`config.mk`:
```
export PLATFORM = asap7
export DESIGN_NAME = mult_unit
export DESIGN_NICKNAME = d
export VERILOG_FILES = /design/src/rtl/mult_unit.sv
export SDC_FILE = /design/constraint.sdc
export NUM_CORES = 1
export LEC_CHECK = 0
export BUFFER_PORTS_ARGS = -buffer_cell BUFx4_ASAP7_75t_R
export CAP_MARGIN = 20
export CORE_AREA = 2.5 2.5 19.8 20
export CORNER = BC
export DETAILED_ROUTE_END_ITERATION = 6
export DIE_AREA = 0 0 22.3 22.5
export PLACE_DENSITY = 0.79
export SLEW_MARGIN = 20
export SYNTH_ARGS = -nofsm -noshare
export SYNTH_HDL_FRONTEND = slang
export SYNTH_SLANG_ARGS = --single-unit
```
`constraint.sdc`:
```
# times in ps, capacitances in fF
create_clock -name clk -period 1340 [get_ports clk]
set_input_delay 134 -clock clk [delete_from_list [all_inputs] [get_ports clk]]
set_output_delay 134 -clock clk [all_outputs]
set_load 2 [all_outputs]
```
`src/rtl/mult_unit.sv`:
```
// Sequential shift-add multiplier for MULT/MULTU: one add-and-shift step per clock
// through an internal ripple-carry adder, then a sign fix-up before writing hi/lo.

module ripple_adder #(
  parameter int WIDTH = 32
) (
  input  logic [WIDTH-1:0] a,
  input  logic [WIDTH-1:0] b,
  input  logic             cin,
  output logic [WIDTH-1:0] sum,
  output logic             cout
);

  logic carry;

  always_comb begin
    carry = cin;
    sum   = '0;
    for (int i = 0; i < WIDTH; i++) begin
      sum[i] = a[i] ^ b[i] ^ carry;
      carry  = (a[i] & b[i]) | (carry & (a[i] ^ b[i]));
    end
    cout = carry;
  end

endmodule

module mult_unit #(
  parameter int WIDTH = 32,
  parameter int CNT_W = 6
) (
  input  logic             clk,
  input  logic             rst_n,
  input  logic             start,
  input  logic             is_signed,
  input  logic [WIDTH-1:0] op_a,
  input  logic [WIDTH-1:0] op_b,
  output logic             busy,
  output logic             done,
  output logic [WIDTH-1:0] hi,
  output logic [WIDTH-1:0] lo
);

  typedef enum logic [1:0] {IDLE, RUN, FIX} state_t;

  state_t             state;
  logic [WIDTH-1:0]   mag_a;
  logic [WIDTH-1:0]   acc_hi;
  logic [WIDTH-1:0]   acc_lo;
  logic [CNT_W-1:0]   count;
  logic               neg;

  logic [WIDTH-1:0]   addend;
  logic [WIDTH-1:0]   sum;
  logic               cout;
  logic [WIDTH-1:0]   abs_a;
  logic [WIDTH-1:0]   abs_b;
  logic [2*WIDTH-1:0] product;
  logic [2*WIDTH-1:0] result;

  // |0x80000000| wraps back to 0x80000000, which is the correct unsigned magnitude.
  assign abs_a   = (is_signed && op_a[WIDTH-1]) ? -op_a : op_a;
  assign abs_b   = (is_signed && op_b[WIDTH-1]) ? -op_b : op_b;
  assign addend  = acc_lo[0] ? mag_a : '0;
  assign product = {acc_hi, acc_lo};
  assign result  = neg ? -product : product;

  ripple_adder #(.WIDTH(WIDTH)) u_adder (
    .a    (acc_hi),
    .b    (addend),
    .cin  (1'b0),
    .sum  (sum),
    .cout (cout)
  );

  always_ff @(posedge clk or negedge rst_n) begin
    if (!rst_n) begin
      state  <= IDLE;
      busy   <= 1'b0;
      done   <= 1'b0;
      hi     <= '0;
      lo     <= '0;
      mag_a  <= '0;
      acc_hi <= '0;
      acc_lo <= '0;
      count  <= '0;
      neg    <= 1'b0;
    end else begin
      done <= 1'b0;
      case (state)
        IDLE: begin
          if (start) begin
            mag_a  <= abs_a;
            acc_hi <= '0;
            acc_lo <= abs_b;
            neg    <= is_signed & (op_a[WIDTH-1] ^ op_b[WIDTH-1]);
            count  <= '0;
            busy   <= 1'b1;
            state  <= RUN;
          end
        end
        RUN: begin
          // The adder carry-out becomes the new top bit, so no product bit is lost.
          {acc_hi, acc_lo} <= {cout, sum, acc_lo[WIDTH-1:1]};
          count            <= count + 1'b1;
          if (count == CNT_W'(WIDTH - 1)) begin
            state <= FIX;
          end
        end
        FIX: begin
          hi    <= result[2*WIDTH-1:WIDTH];
          lo    <= result[WIDTH-1:0];
          done  <= 1'b1;
          busy  <= 1'b0;
          state <= IDLE;
        end
        default: begin
          state <= IDLE;
          busy  <= 1'b0;
        end
      endcase
    end
  end

endmodule

```
`asap7_excerpts/config.mk`:
```
# Some lines of asap7/config.mk
# A value set with ?= is a default, which the design's own settings replace.
export DONT_USE_CELLS          = *x1p*_ASAP7* *xp*_ASAP7*
export DONT_USE_CELLS          += SDF* ICG*
export MIN_ROUTING_LAYER       ?= M2
export MIN_CLK_ROUTING_LAYER   ?= M4
export MAX_ROUTING_LAYER       ?= M7
```
`asap7_excerpts/tech.lef`:
```
# Some lines of asap7/lef/asap7_tech_1x_201209.lef
LAYER M2
  TYPE ROUTING ;
  DIRECTION HORIZONTAL ;
  WIDTH 0.018 ;
  PITCH 0.045 0.036 ;
END M2
LAYER M3
  TYPE ROUTING ;
  DIRECTION VERTICAL ;
  PITCH 0.036 ;
  WIDTH 0.018 ;
END M3
LAYER M4
  TYPE ROUTING ;
  DIRECTION HORIZONTAL ;
  PITCH 0.048 ;
  WIDTH 0.024 ;
END M4
LAYER M5
  TYPE ROUTING ;
  DIRECTION VERTICAL ;
  PITCH 0.048 ;
  WIDTH 0.024 ;
END M5
LAYER M6
  TYPE ROUTING ;
  DIRECTION HORIZONTAL ;
  PITCH 0.064 ;
  WIDTH 0.032 ;
END M6
LAYER M7
  TYPE ROUTING ;
  DIRECTION VERTICAL ;
  PITCH 0.064 ;
  WIDTH 0.032 ;
  TYPE ROUTING ;
  DIRECTION VERTICAL ;
END M7
# Some lines of asap7/lef/asap7sc7p5t_28_R_1x_220121a.lef
SITE asap7sc7p5t
  CLASS CORE ;
  SIZE 0.054 BY 0.270 ;
END asap7sc7p5t
```
`asap7_excerpts/setRC.tcl`:
```
# Some lines of asap7/setRC.tcl
# Resistance in kohm and capacitance in fF, per um of wire. Final timing uses extracted values instead.
set_layer_rc -layer M2 -resistance 4.62311E-02 -capacitance 1.84542E-01
set_layer_rc -layer M3 -resistance 3.63251E-02 -capacitance 1.53955E-01
set_layer_rc -layer M4 -resistance 2.03083E-02 -capacitance 1.89434E-01
set_layer_rc -layer M5 -resistance 1.93005E-02 -capacitance 1.71593E-01
set_layer_rc -layer M6 -resistance 1.18619E-02 -capacitance 1.76146E-01
set_layer_rc -layer M7 -resistance 1.25311E-02 -capacitance 1.47030E-01
set_wire_rc -signal -resistance 3.23151E-02 -capacitance 1.73323E-01
set_wire_rc -clock -resistance 5.13971E-02 -capacitance 1.44549E-01
```
`asap7_excerpts/cells.lib`:
```
/* Excerpt of the cell library that the flow read, with its values unchanged. Cells: for some kinds
   of gate, the type with the most instances after synthesis of the first run. Some cells of the
   worst setup path after synthesis of the first run are included. Some of that path's arcs have
   their delay table, with only the index points near the path's slews and loads. Of an arc's
   conditions, only those that set its delay on the path are kept. The other tables are samples, cut
   to their first index points. Units and nominal conditions, the same in each file, are given once.
   Other cells, attributes and tables are omitted. */
/* asap7/lib/NLDM/asap7sc7p5t_AO_RVT_FF_nldm_211120.lib.gz */
library (asap7sc7p5t_AO_RVT_FF_nldm_211120) {
  delay_model : table_lookup;
  capacitive_load_unit (1,ff);
  leakage_power_unit : "1pW";
  time_unit : "1ps";
  voltage_unit : "1V";
  nom_temperature : 0;
  nom_voltage : 0.77;
  operating_conditions (PVT_0P77V_0C) {
    process : 1;
    temperature : 0;
    voltage : 0.77;
  }
  cell (AO21x1_ASAP7_75t_R) {
    area : 0.08748;
    leakage_power () {
      value : 82.0151;
    }
    pin (Y) {
      direction : output;
      function : "(A1 * A2) + (B)";
      max_capacitance : 46.08;
    }
    pin (A1) {
      direction : input;
      capacitance : 0.620008;
    }
    pin (A2) {
      direction : input;
      capacitance : 0.634173;
    }
    pin (B) {
      direction : input;
      capacitance : 0.634463;
    }
  }
}
/* asap7/lib/NLDM/asap7sc7p5t_INVBUF_RVT_FF_nldm_220122.lib.gz */
library (asap7sc7p5t_INVBUF_RVT_FF_nldm_211120) {
  lu_table_template (delay_template_7x7_x1) {
    variable_1 : input_net_transition;
    variable_2 : total_output_net_capacitance;
  }
  cell (BUFx2_ASAP7_75t_R) {
    area : 0.0729;
    leakage_power () {
      value : 86.9786;
    }
    pin (Y) {
      direction : output;
      function : "A";
      max_capacitance : 92.16;
      timing () {
        related_pin : "A";
        timing_sense : positive_unate;
        timing_type : combinational;
        cell_fall (delay_template_7x7_x1) {
          index_1 ("20, 40, 80");
          index_2 ("2.88, 5.76, 11.52, 23.04");
          values ( \
            "20.3794, 24.1683, 31.066, 44.5322", \
            "25.2633, 29.1814, 36.1697, 49.6531", \
            "32.0679, 36.0939, 43.2757, 56.7233" \
          );
        }
      }
    }
    pin (A) {
      direction : input;
      capacitance : 0.577042;
    }
  }
  cell (INVx1_ASAP7_75t_R) {
    area : 0.04374;
    leakage_power () {
      value : 32.6162;
    }
    pin (Y) {
      direction : output;
      function : "!A";
      max_capacitance : 46.08;
      timing () {
        related_pin : "A";
        timing_sense : negative_unate;
        timing_type : combinational;
        cell_fall (delay_template_7x7_x1) {
          index_1 ("10, 20, 40");
          index_2 ("1.44, 2.88, 5.76");
          values ( \
            "7.93671, 11.3697, 17.9746", \
            "10.1602, 14.3589, 21.2492", \
            "13.0167, 18.6943, 27.2499" \
          );
        }
      }
    }
    pin (A) {
      direction : input;
      capacitance : 0.683716;
    }
  }
}
/* asap7/lib/NLDM/asap7sc7p5t_OA_RVT_FF_nldm_211120.lib.gz */
library (asap7sc7p5t_OA_RVT_FF_nldm_211120) {
  lu_table_template (delay_template_7x7_x1) {
    variable_1 : input_net_transition;
    variable_2 : total_output_net_capacitance;
  }
  cell (OA21x2_ASAP7_75t_R) {
    area : 0.10206;
    leakage_power () {
      value : 118.393;
    }
    pin (Y) {
      direction : output;
      function : "(A1 * B) + (A2 * B)";
      max_capacitance : 92.16;
    }
    pin (A1) {
      direction : input;
      capacitance : 0.618357;
    }
    pin (A2) {
      direction : input;
      capacitance : 0.64849;
    }
    pin (B) {
      direction : input;
      capacitance : 0.636321;
    }
  }
  cell (OAI22x1_ASAP7_75t_R) {
    area : 0.1458;
    pin (Y) {
      direction : output;
      function : "(!A1 * !A2) + (!B1 * !B2)";
      max_capacitance : 46.08;
      timing () {
        related_pin : "B2";
        timing_sense : negative_unate;
        timing_type : combinational;
        when : "(A1 * A2 * !B1)";
        cell_rise (delay_template_7x7_x1) {
          index_1 ("20, 40, 80");
          index_2 ("0.72, 1.44, 2.88");
          values ( \
            "13.3828, 15.5821, 19.3316", \
            "17.3415, 20.1724, 25.0231", \
            "22.9817, 26.5507, 32.705" \
          );
        }
      }
    }
    pin (A1) {
      direction : input;
      capacitance : 1.19764;
    }
    pin (A2) {
      direction : input;
      capacitance : 1.33519;
    }
    pin (B1) {
      direction : input;
      capacitance : 1.10439;
    }
    pin (B2) {
      direction : input;
      capacitance : 1.24926;
    }
  }
}
/* asap7/lib/NLDM/asap7sc7p5t_SIMPLE_RVT_FF_nldm_211120.lib.gz */
library (asap7sc7p5t_SIMPLE_RVT_FF_nldm_250407) {
  lu_table_template (delay_template_7x7) {
    variable_1 : input_net_transition;
    variable_2 : total_output_net_capacitance;
  }
  cell (FAx1_ASAP7_75t_R) {
    area : 0.20412;
    pin (CON) {
      direction : output;
      function : "(!A * !B) + (!A * !CI) + (!B * !CI)";
      max_capacitance : 46.08;
      timing () {
        related_pin : "B";
        timing_sense : negative_unate;
        timing_type : combinational;
        when : "(!A * CI)";
        cell_rise (delay_template_7x7) {
          index_1 ("5, 10, 20, 40");
          index_2 ("0.72, 1.44, 2.88");
          values ( \
            "14.9759, 18.8182, 26.2972", \
            "16.3148, 20.2073, 27.7432", \
            "19.2649, 23.1567, 30.7468", \
            "24.4961, 29.095, 36.9912" \
          );
        }
      }
    }
    pin (SN) {
      direction : output;
      function : "(A * B * !CI) + (A * !B * CI) + (!A * B * CI) + (!A * !B * !CI)";
      max_capacitance : 46.08;
    }
    pin (A) {
      direction : input;
      capacitance : 2.04328;
    }
    pin (B) {
      direction : input;
      capacitance : 2.24198;
    }
    pin (CI) {
      direction : input;
      capacitance : 1.65129;
    }
  }
  cell (OR2x2_ASAP7_75t_R) {
    area : 0.08748;
    pin (Y) {
      direction : output;
      function : "(A) + (B)";
      max_capacitance : 92.16;
      timing () {
        related_pin : "A";
        timing_sense : positive_unate;
        timing_type : combinational;
        cell_fall (delay_template_7x7) {
          index_1 ("20, 40, 80");
          index_2 ("1.44, 2.88, 5.76");
          values ( \
            "20.041, 22.4971, 26.5933", \
            "23.4809, 26.0188, 30.2268", \
            "28.4383, 31.1127, 35.4661" \
          );
        }
      }
    }
    pin (A) {
      direction : input;
      capacitance : 0.574119;
    }
    pin (B) {
      direction : input;
      capacitance : 0.572042;
    }
  }
}
/* asap7/lib/NLDM/asap7sc7p5t_SEQ_RVT_FF_nldm_220123.lib */
library (asap7sc7p5t_SEQ_RVT_FF_nldm_220123) {
  lu_table_template (delay_template_7x7) {
    variable_1 : input_net_transition;
    variable_2 : total_output_net_capacitance;
  }
  power_lut_template (passive_power_template_7x1) {
    variable_1 : input_transition_time;
  }
  cell (DFFASRHQNx1_ASAP7_75t_R) {
    area : 0.37908;
    leakage_power () {
      value : 190.671;
    }
    pin (QN) {
      direction : output;
      function : "IQN";
      max_capacitance : 46.08;
      timing () {
        related_pin : "CLK";
        timing_sense : non_unate;
        timing_type : rising_edge;
        cell_fall (delay_template_7x7) {
          index_1 ("5, 10");
          index_2 ("1.44, 2.88");
          values ( \
            "40.4407, 46.7566", \
            "41.9779, 48.2945" \
          );
        }
      }
    }
    pin (CLK) {
      direction : input;
      capacitance : 0.503152;
      internal_power () {
        when : "(!D * !RESETN * !SETN * !QN)";
        rise_power (passive_power_template_7x1) {
          index_1 ("5, 10");
          values ( \
            "0.3345, 0.32966" \
          );
        }
      }
    }
    pin (D) {
      direction : input;
      capacitance : 0.623429;
    }
    pin (RESETN) {
      direction : input;
      capacitance : 0.802909;
    }
    pin (SETN) {
      direction : input;
      capacitance : 1.16446;
    }
    ff (IQN,IQNN) {
      clear : "!SETN";
      clocked_on : "CLK";
      next_state : "!D";
      preset : "!RESETN";
    }
  }
}
```
=== Word level (Yosys, flattened, before mapping) ===
Index checks and enable logic that the tools add are counted.

* Register bits after elaboration: 171
* Input bits: 68
* Logic and storage cells: 203

* $add $sub $neg: 4
* Equal/unequal tests: 5
* Mux-type cells: 16
* Bitwise logic cells: 160
* Reduce and logical (&&, ||, !) cells: 8

{| class="wikitable"
|+ Operators by type and width
! kind !! count
|-
| two-way mux 32 bit || 5
|-
| one-hot mux 32 bit (2 select lines) || 2
|-
| AND 1 bit || 64
|-
| two-way mux 64 bit || 1
|-
| negation 32 bit || 2
|-
| negation 64 bit || 1
|-
| XOR 1 bit || 64
|-
| bitwise OR 1 bit || 31
|-
| one-hot mux 6 bit (2 select lines) || 1
|-
| AND reduction 2 bit || 4
|-
| adder 6 x 1 -> 6 bit, second input constant || 1
|-
| equality test 6 x 5 -> 1 bit, second input constant || 1
|-
| two-way mux 6 bit || 1
|-
| two-way mux 2 bit || 2
|-
| != test 2 bit, second input constant || 2
|-
| one-hot mux 2 bit (2 select lines) || 1
|-
| equality test 2 x 1 -> 1 bit, second input constant || 1
|-
| equality test 2 bit, second input constant || 1
|-
| logical AND 1 bit || 2
|-
| zero test 2 bit || 1
|-
| two-way mux 1 bit || 2
|-
| one-hot mux 1 bit (2 select lines) || 1
|-
| nonzero test 2 bit || 1
|-
| NOT 1 bit || 1
|}

=== Longest topological paths before layout ===
Gate-level depths: netlist of the first run.

* Word-level depth: 65
* Depth in mapped cells: 64

=== Hierarchy ===
From an unflattened synthesis of the first run, not the netlist that was laid out.

* Cells, all modules: 1256
* Area, all modules: 173.764 µm²

{| class="wikitable"
|+ By module, submodules not included
! module !! times used !! cells each !! area an instance (µm²)
|-
| mult_unit || 1 || 1160 || 162.567
|-
| ripple_adder || 1 || 96 || 11.197
|}

=== Least setup slack after synthesis of the first run ===
OpenSTA, ideal clock, no wires.

* Path kind: register -> register
* Start point: register acc_lo[0]
* End point: register acc_hi[30]
* Setup time: 15.7 ps
* Arrival time: 1021.7 ps
* Path slack: 302.6 ps
* Cell stages (with the launch flop): 65
* Clock period less this slack: 1037.4 ps
* Cells stage by stage: DFFASRHQNx1 -> BUFx2 -> BUFx2 -> OR2x2 -> FAx1 -> INVx1 -> FAx1 -> INVx1 -> FAx1 -> INVx1 -> FAx1 -> INVx1 -> FAx1 -> INVx1 -> FAx1 -> INVx1 -> FAx1 -> INVx1 -> [... 29 more ...] -> INVx1 -> FAx1 -> INVx1 -> FAx1 -> INVx1 -> FAx1 -> INVx1 -> FAx1 -> INVx1 -> FAx1 -> INVx1 -> FAx1 -> INVx1 -> FAx1 -> INVx1 -> FAx1 -> FAx1 -> OAI22x1

* Longest elaborated chain between the ends: 64
* Elaborated cells on any way between the ends: 125

{| class="wikitable"
|+ Ends and longest elaborated chain
! element !! RTL line !! source
|-
| from (decl) || 49 || <nowiki>logic [WIDTH-1:0] acc_lo;</nowiki>
|-
| from (signal assigned) || 95 || <nowiki>acc_lo <= abs_b;</nowiki>
|-
| from (signal assigned) || 104 || <nowiki>{acc_hi, acc_lo} <= {cout, sum, acc_lo[WIDTH-1:1]};</nowiki>
|-
| two-way mux 32 bit (*) || 64 || <nowiki>assign addend = acc_lo[0] ? mag_a : '0;</nowiki>
|-
| AND 1 bit / XOR 1 bit (equally long branches) || 21 || <nowiki>carry = (a[i] & b[i]) | (carry & (a[i] ^ b[i]));</nowiki>
|-
| AND 1 bit || 21 ||
|-
| bitwise OR 1 bit || 21 ||
|-
| AND 1 bit || 21 ||
|-
| bitwise OR 1 bit || 21 ||
|-
| AND 1 bit || 21 ||
|-
| bitwise OR 1 bit || 21 ||
|-
| [... 48 more ...] || n/a ||
|-
| AND 1 bit || 21 ||
|-
| bitwise OR 1 bit || 21 ||
|-
| AND 1 bit || 21 ||
|-
| bitwise OR 1 bit || 21 ||
|-
| AND 1 bit || 21 ||
|-
| bitwise OR 1 bit || 21 ||
|-
| XOR 1 bit (*) || 20 || <nowiki>sum[i] = a[i] ^ b[i] ^ carry;</nowiki>
|-
| one-hot mux 32 bit (2 select lines) (*) || 90 || <nowiki>case (state)</nowiki>
|-
| to (signal assigned) || 104 ||
|-
| to (decl) || 48 || <nowiki>logic [WIDTH-1:0] acc_hi;</nowiki>
|}

Every way passes the cells marked *; elsewhere a longest branch is shown, timed or not.
A chain may end at the register's enable or synchronous reset.

=== Final worst setup path of the first run ===
Ends and elaborated chain as after synthesis.

=== The excerpt's cells in the synthesized netlist of the first run ===
{| class="wikitable"
|+ Cells by type
! cell type !! count !! area of all instances (µm²)
|-
| DFFASRHQNx1 || 171 || 64.823
|-
| INVx1 || 139 || 6.080
|-
| AO21x1 || 107 || 9.360
|-
| OA21x2 || 79 || 8.063
|-
| BUFx2 || 79 || 5.759
|-
| OR2x2 || 43 || 3.762
|-
| FAx1 || 31 || 6.328
|-
| OAI22x1 || 5 || 0.729
|-
| types not in the excerpt (28) || 559 || 64.706
|-
| total || 1213 || 169.609
|}

=== Worst setup path after synthesis of the first run, arc by arc ===
OpenSTA, ideal clock, no wires.

* Path kind: register -> register
* Launch clock arrival: 0.0 ps

{| class="wikitable"
|+ Arcs
! cell type !! pins !! transitions !! input transition (ps) !! output load (fF) !! cell delay (ps) !! arrival at the output (ps)
|-
| DFFASRHQNx1 || CLK->QN || rise->fall || 0.0 || 2.50 || 43.5 || 43.5
|-
| BUFx2 || A->Y || fall->fall || 24.8 || 7.49 || 27.4 || 71.0
|-
| BUFx2 || A->Y || fall->fall || 21.7 || 6.93 || 26.0 || 97.0
|-
| OR2x2 || A->Y || fall->fall || 20.3 || 2.24 || 21.5 || 118.5
|-
| FAx1 || B->CON || fall->rise || 10.2 || 0.68 || 16.2 || 134.6
|-
| INVx1 || A->Y || rise->fall || 26.6 || 1.65 || 11.8 || 146.4
|-
| FAx1 || CI->CON || fall->rise || 14.4 || 0.68 || 16.0 || 162.5
|-
| INVx1 || A->Y || rise->fall || 28.7 || 1.65 || 12.1 || 174.6
|-
| FAx1 || CI->CON || fall->rise || 14.8 || 0.68 || 16.2 || 190.8
|-
| INVx1 || A->Y || rise->fall || 28.2 || 1.65 || 12.0 || 202.8
|-
| FAx1 || CI->CON || fall->rise || 14.7 || 0.68 || 16.2 || 219.0
|-
| INVx1 || A->Y || rise->fall || 29.3 || 1.65 || 12.2 || 231.2
|-
| [... 41 more ...] || n/a || n/a || n/a || n/a || n/a || n/a
|-
| INVx1 || A->Y || rise->fall || 29.7 || 1.65 || 12.3 || 825.5
|-
| FAx1 || CI->CON || fall->rise || 15.0 || 0.68 || 16.2 || 841.7
|-
| INVx1 || A->Y || rise->fall || 27.6 || 1.65 || 11.9 || 853.7
|-
| FAx1 || CI->CON || fall->rise || 14.6 || 0.68 || 16.1 || 869.8
|-
| INVx1 || A->Y || rise->fall || 28.9 || 1.65 || 12.1 || 881.9
|-
| FAx1 || CI->CON || fall->rise || 14.8 || 0.68 || 16.2 || 898.1
|-
| INVx1 || A->Y || rise->fall || 29.4 || 1.65 || 12.2 || 910.3
|-
| FAx1 || CI->CON || fall->rise || 14.9 || 0.68 || 16.2 || 926.6
|-
| INVx1 || A->Y || rise->fall || 29.7 || 1.65 || 12.3 || 938.8
|-
| FAx1 || CI->CON || fall->rise || 15.0 || 2.24 || 24.6 || 963.4
|-
| FAx1 || B->SN || rise->fall || 43.7 || 1.23 || 43.6 || 1007.0
|-
| OAI22x1 || B2->Y || fall->rise || 28.6 || 0.62 || 14.8 || 1021.7
|}

* Arrival time: 1021.7 ps
* Required time: 1324.3 ps
* Path slack: 302.6 ps

==> flow_summary.ini, run 1 <==
[routing]
ant_nets = 0
wl_per_cell_um = 2.42
drc = 0
wl_um = 3850
via_per_inst = 7.79
dr.pass1.iters = 4
drt_iter0_drc = 398
vias = 12404

[pwr]
power_density_nw_per_um2 = 7420
power_w = 0.00145
cellLeakagePower_nw = 107
peakVddDrop_mv = 2.70

[worst_hold_path]
hold_depth = 1
min_from = mag_a[4]$_DFFE_PN0P_
min_path_type = reg -> reg
worstHoldEndpoint = mag_a[4]$_DFFE_PN0P_

[setup_path]
critPathMaxFanout = 28
path_common_cell = FAx1
r2r_cells = 63
rrSetupSlack_ps = 217
crit_path_start_kind = flip-flop
cpPeakStageDelay_ps = 76
r2r-end = acc_hi[30]$_DFFE_PN0P_
end_kind = flip-flop
critPathSlowestCell = DFFASRHQNx1
critPathArrivalTime_ps = 1170
critPathRequiredTime_ps = 1388
reg2reg_from = acc_lo[0]$_DFFE_PN0P_
crit_type = reg -> reg

[die]
die_y_um = 22.5
start_util_pct = 57.0
dieArea_um2 = 502
row_count = 64
core-area_um2 = 298
io_pins = 134
die_width_um = 22.3

[yosys]
synth_comb_area_leader = compound AO/OA/AOI/OAI gates
synth-xor-area-share_pct = 8.23
syn_inst = 1213
synth_area_um2 = 170
synth_compound_area_share_pct = 22.0
ys_warn_count = 1
ys_seq_area_share_pct = 38.2
synth_seq_cells = 171
synth.avg_cell_area_um2 = 0.140
yosysUniqueCellTypes = 36
synthAdderAreaFrac_pct = 3.73
synthSimpleGateAreaFrac_pct = 20.1

[clock_network]
clk_latency_ps = 65
cts_made_buffers = 17
htreeDepth = 4
cts.sinks = 171
clockBufferDepth = 2
tritoncts = built
path_clk_slew_ps = 14
cts_setup_buffers = 0
ctsHoldBuffers = 0
root_buffer = BUFx4
ctsResizeCount = 0

[sta]
hold_viol_final = 0
final.period_utilization_pct = 83.8
tightest_slew_ps = 226
grt_setup_unrepaired = false
skew_ps = 5.33
relSlewSlack_pct = 29.4
slew_viol_final = 0
min_period_ps = 1123
max_clock_freq_ghz = 0.891
hold_slack_ps = 38.8
finalSetupViolCount = 0
setup_tns_ps = 0

[global_route]
m4_usage_pct = 3.02
grt_max_degree = 115
busiest_layer = M2
grt.overflow.total = 0
grt_pass1_wl_um = 5910
use_m2_pct = 22.9
grt_pass1_vias = 10578
use_m3_pct = 16.0
global_route.usage.total_pct = 9.06

[finish]
fin_area_um2 = 196
n_antenna_cell = 0
layout-drive-gt1-share_pct = 32.6
num-nets-final = 1551
area_growth_pct = 15.3

[place]
portBuffers = 133
dpl_cell_area_um2 = 188
routabilityCongestion = 0.583
hpwl_um = 2900

[outcome]
status = completed

[job]
maxCapViolations = 0
-- synth_stat cells --
| cell type | n | share of area, % |
|---|---|---|
| AO21x1 | 107 | 5.5 |
| NOR3x1 | 1 | 0.095 |
| BUFx2 | 79 | 3.4 |
| OA211x2 | 12 | 0.83 |
| AOI22x1 | 16 | 1.4 |
| OR4x1 | 23 | 1.4 |
| AND5x1 | 21 | 1.4 |
| XNOR2x2 | 42 | 4.0 |
| OAI21x1 | 25 | 1.7 |
| OA21x2 | 79 | 4.8 |
| XOR2x2 | 45 | 4.3 |
| DFFASRHQNx1 | 171 | 38 |
| AO31x2 | 8 | 1.1 |
| OR5x1 | 6 | 0.41 |
| AND5x2 | 1 | 0.17 |
| NOR2x1 | 13 | 0.67 |
| AOI21x1 | 22 | 1.5 |
| TIEHIx1 | 1 | 0.026 |
| NAND3x1 | 2 | 0.19 |
| AND3x1 | 55 | 2.8 |
| INVx1 | 139 | 3.6 |
| NAND2x1 | 48 | 2.5 |
| BUFx6f | 3 | 0.26 |
| OAI22x1 | 5 | 0.43 |
| AND3x4 | 1 | 0.12 |
| AO32x1 | 34 | 2.3 |
| OR2x4 | 1 | 0.069 |
| FAx1 | 31 | 3.7 |
| OR3x1 | 52 | 2.7 |
| OR2x2 | 43 | 2.2 |
| AND2x2 | 59 | 3.0 |
| AND4x1 | 37 | 2.2 |
| OA31x2 | 9 | 1.2 |
| AND2x4 | 1 | 0.086 |
| AOI211x1 | 12 | 1.2 |
| BUFx3 | 9 | 0.46 |
-- per-layer routing --
layer	routed length, µm	vias up	share of wire (%)
M7	0	-	0
M6	0	0	0
M5	125	0	3.2
M4	546	104	14
M3	1710	1043	45
M2	1460	6818	38
M1	-	4439	-
-- through the flow --
| step | worst slack, ps | instances | util, % |
|---|---|---|---|
| 6_report | 217 | 1593 | 65.7 |
| 5_1_grt | 159 | 1593 | 65.7 |
| 4_1_cts | 215 | 1589 | 65.3 |
| 3_5_place_dp | 220 | 1557 | 63.1 |
| 3_3_place_gp | 237 | 1557 | 63.1 |
| 2_1_floorplan | 303 | 1383 | - |
-- kinds of logic (layout without fill, tap and decap cells) --
logic type      after synthesis  in the layout
flops                       171            171
simple gates                364            364
other cells                   1            171
fa+ha+maj                    31             31
xor+xnor                     87             87
compound gates              329            329
buf+inv                     230            312
-- power breakdown --
part,internal [W],leakage (nW),switching (W)
sequential,0.000325,19.3,0.000129
combinational,0.000467,83.7,0.000363
clock,0.0000805,4.47,0.0000860
total,0.000872,107,0.000579
-- area by class of cell --
| cell class | instances | area, µm² |
|---|---|---|
| Tie cell | 171 | 7.48 |
| Fill cell | 1547 | 102 |
| Clock buffer | 18 | 3.44 |
| Sequential cell | 171 | 64.8 |
| Clock inverter | 14 | 3.00 |
| Timing Repair Buffer | 141 | 15.2 |
| Tap cell | 128 | 3.73 |
| Multi-Input combinational cell | 811 | 91.8 |
| Inverter | 139 | 6.09 |
-- critical path, delay by kind of cell, from the launching register on --
family / cells / cell delay, ps
buffers and inverters: 30 / 407
AND/OR/NAND/NOR: 1 / 32
flip-flops: 1 / 76
adder cells (fa/ha/maj): 31 / 566
AO/OA/AOI/OAI: 1 / 16
-- how the worst max path moves through the flow --
stage,endpoint,start,slack [ps],cells past startpoint
after floorplan,acc_hi[30]$_DFFE_PN0P_,acc_lo[0]$_DFFE_PN0P_,303,64
after global placement,acc_hi[30]$_DFFE_PN0P_,acc_lo[0]$_DFFE_PN0P_,237,63
after detailed placement,acc_hi[30]$_DFFE_PN0P_,acc_lo[0]$_DFFE_PN0P_,220,63
after CTS,acc_hi[30]$_DFFE_PN0P_,acc_lo[0]$_DFFE_PN0P_,215,63
after global routing,acc_hi[30]$_DFFE_PN0P_,acc_lo[0]$_DFFE_PN0P_,159,63
final,acc_hi[30]$_DFFE_PN0P_,acc_lo[0]$_DFFE_PN0P_,217,63
-- state kept, by name, summed over array words and instances (netlist names) --
name and flops:
state 2, acc_hi 32, hi 32, busy 1, count 6, done 1
mag_a 32, neg 1, acc_lo 32, lo 32
-- cell usage in the layout (no fill, tap or decap), drive strengths merged, types with 16 or more instances in the layout --
cell / count
AND2: 60
AND3: 56
AND4: 37
AND5: 22
AO21: 107
AO32: 34
AOI21: 22
AOI22: 16
BUF: 159
DFFASRHQN: 171
FA: 31
INV: 146
NAND2: 48
OA21: 79
OAI21: 25
OR2: 44
OR3: 52
OR4: 23
TIEHI: 171
XNOR2: 42
XOR2: 45
Note: power is estimated with default switching activity, not from simulation.
==> inputs of run 2 (changes only) <==
- CORE_AREA: 2.5 2.5 19.8 20 -> 2.5 2.5 20.4 20.6
- DIE_AREA: 0 0 22.3 22.5 -> 0 0 22.9 23.1
- PLACE_DENSITY: 0.79 -> 0.78
- clock period: 1340 -> 1020 ps (I/O delays scaled with it)
==> run 2 against run 1 <==
Net effect: the flow now finishes with violations (setup timing); worst setup slack worse by 240 ps; cell count grew 0.38%; register-to-register slack lost 240 ps; sequential cell count is the same; critical path type unchanged.
==> flow_summary.ini, run 2 (synthesized netlist as in run 1, its figures left out) <==
[clock_network]
cts.sinks = 171
ctsResizeCount = 0
tritoncts = built
clk_latency_ps = 65
htreeDepth = 4
path_clk_slew_ps = 15
clockBufferDepth = 2
root_buffer = BUFx4
cts_made_buffers = 17
ctsHoldBuffers = 0

[pwr]
swShare_pct = 39.3
cellLeakagePower_nw = 106
power_density_nw_per_um2 = 9810
p_comb_share_pct = 57.8
power_frac_clock_pct = 11.0
pwr-share-seq_pct = 31.2
p_switching_w = 0.000746
internal_power_w = 0.00115
peakVddDrop_mv = 2.66

[setup_path]
r2r-end = acc_hi[30]$_DFFE_PN0P_
cpPeakStageDelay_ps = 49
crit_type = reg -> reg
r2r_cells = 62
critPathBufInv = 29
rrSetupSlack_ps = -26
reg2reg_from = acc_lo[0]$_DFFE_PN0P_
critPathMaxFanout = 4
crit_path_start_kind = flip-flop
critPathRequiredTime_ps = 1066
critPathTopFamily = adder cells
end_kind = flip-flop
critPathSlowestCell = DFFASRHQNx1
path_common_cell = FAx1
critPathArrivalTime_ps = 1092

[sta]
grt_setup_unrepaired = true
min_period_ps = 1046
layout_setup_ws_ps = -26.2
tightest_slew_ps = 237
max_clock_freq_ghz = 0.956
skew_ps = 5.05
hold_viol_final = 0
relSlewSlack_pct = 25.8
slew_viol_final = 0
final.period_utilization_pct = 103
finalSetupViolCount = 2
hold_slack_ps = 39.3
setup_tns_ps = -33.1

[worst_hold_path]
min_from = mag_a[3]$_DFFE_PN0P_
hold_depth = 1
worstHoldEndpoint = mag_a[3]$_DFFE_PN0P_
min_path_type = reg -> reg

[job]
maxCapViolations = 0

[global_route]
grt_pass1_vias = 10752
grt.overflow.total = 0
global_route.usage.total_pct = 8.59
grt_max_degree = 116
grt_pass1_wl_um = 5930

[routing]
via_per_inst = 7.71
vias = 12327
dr.pass1.iters = 4
ant_nets = 0
wl_per_cell_um = 2.39
drt_iter0_drc = 402
wl_um = 3820
drc = 0

[finish]
fillers = 1665
fin_area_um2 = 193
n_antenna_cell = 0
fin_util_pct = 60.9
layout.cells.most_common_list = DFFASRHQNx1 (171), TIEHIx1 (171), INVx1 (138), BUFx4 (134), AO21x1 (107)
layout-drive-gt1-share_pct = 32.7
area_growth_pct = 14.0
num-nets-final = 1555

[die]
die_width_um = 22.9
die_y_um = 23.1
row_count = 66
dieArea_um2 = 529
start_util_pct = 53.4
io_pins = 134
core-area_um2 = 318

[place]
dpl_cell_area_um2 = 189
hpwl_um = 2920
routabilityCongestion = 0.596
portBuffers = 133

[outcome]
status = finished with violations
violations = setup timing
==> run 2: timing repair <==
item / 4_1_cts / 5_1_grt
pin swaps: 3 / 0
setup endpoints to repair: 3 / 4
setup buffers: 1 / 0
==> run 2: metal layers <==
metal  vias to the layer above  wire length (µm)  track usage (%)  share of wire (%)
M1                        4445                 -                -                  -
M2                        6834              1440             21.4                 38
M3                         967              1710             15.4                 45
M4                          81               535             2.99                 14
M5                           0               133             2.39                3.5
M6                           0                 0                0                  0
M7                           -                 0                0                  0
==> run 2: power by group through the flow <==
stage	sequential (W)	combinational [W]	clock, W
floorplan	0.000533	0.000976	0
global placement	0.000591	0.00108	0
detailed placement	0.000594	0.00109	0
CTS	0.000588	0.00109	0.000209
global route	0.000599	0.00114	0.000217
finish	0.000592	0.00110	0.000209
==> run 2: worst max path at each step <==
stage / startpoint / end / slack, ps / cells after the start
2_1_floorplan: acc_lo[0]$_DFFE_PN0P_ / acc_hi[30]$_DFFE_PN0P_ / 0.6 / 64
3_3_place_gp: acc_lo[0]$_DFFE_PN0P_ / acc_hi[30]$_DFFE_PN0P_ / -11 / 62
3_5_place_dp: acc_lo[0]$_DFFE_PN0P_ / acc_hi[30]$_DFFE_PN0P_ / -26 / 62
4_1_cts: acc_lo[0]$_DFFE_PN0P_ / acc_hi[30]$_DFFE_PN0P_ / -31 / 62
5_1_grt: acc_lo[0]$_DFFE_PN0P_ / acc_hi[30]$_DFFE_PN0P_ / -89 / 62
6_report: acc_lo[0]$_DFFE_PN0P_ / acc_hi[30]$_DFFE_PN0P_ / -26 / 62
==> run 2: area by class of cell <==
| type | count | area [µm²] | share of cell area [%] |
|---|---|---|---|
| flip-flops and latches | 171 | 64.8 | 33.5 |
| repair buffers | 145 | 14.7 | 7.59 |
| multi-input cells | 811 | 91.8 | 47.5 |
| tie cells | 171 | 7.48 | 3.87 |
| inverters | 139 | 6.09 | 3.15 |
| well taps | 132 | 3.85 | 1.99 |
| clock buffers | 21 | 3.92 | 2.03 |
| clock inverters | 9 | 0.773 | 0.400 |
==> run 2: per-stage QoR <==
stage | worst slack [ps] | total power (W) | instances
6_report | -26.2 | 0.00190 | 1599
2_1_floorplan | 0.609 | 0.00151 | 1383
3_3_place_gp | -10.7 | 0.00167 | 1568
4_1_cts | -30.6 | 0.00189 | 1599
3_5_place_dp | -25.8 | 0.00168 | 1568
5_1_grt | -89.1 | 0.00196 | 1599
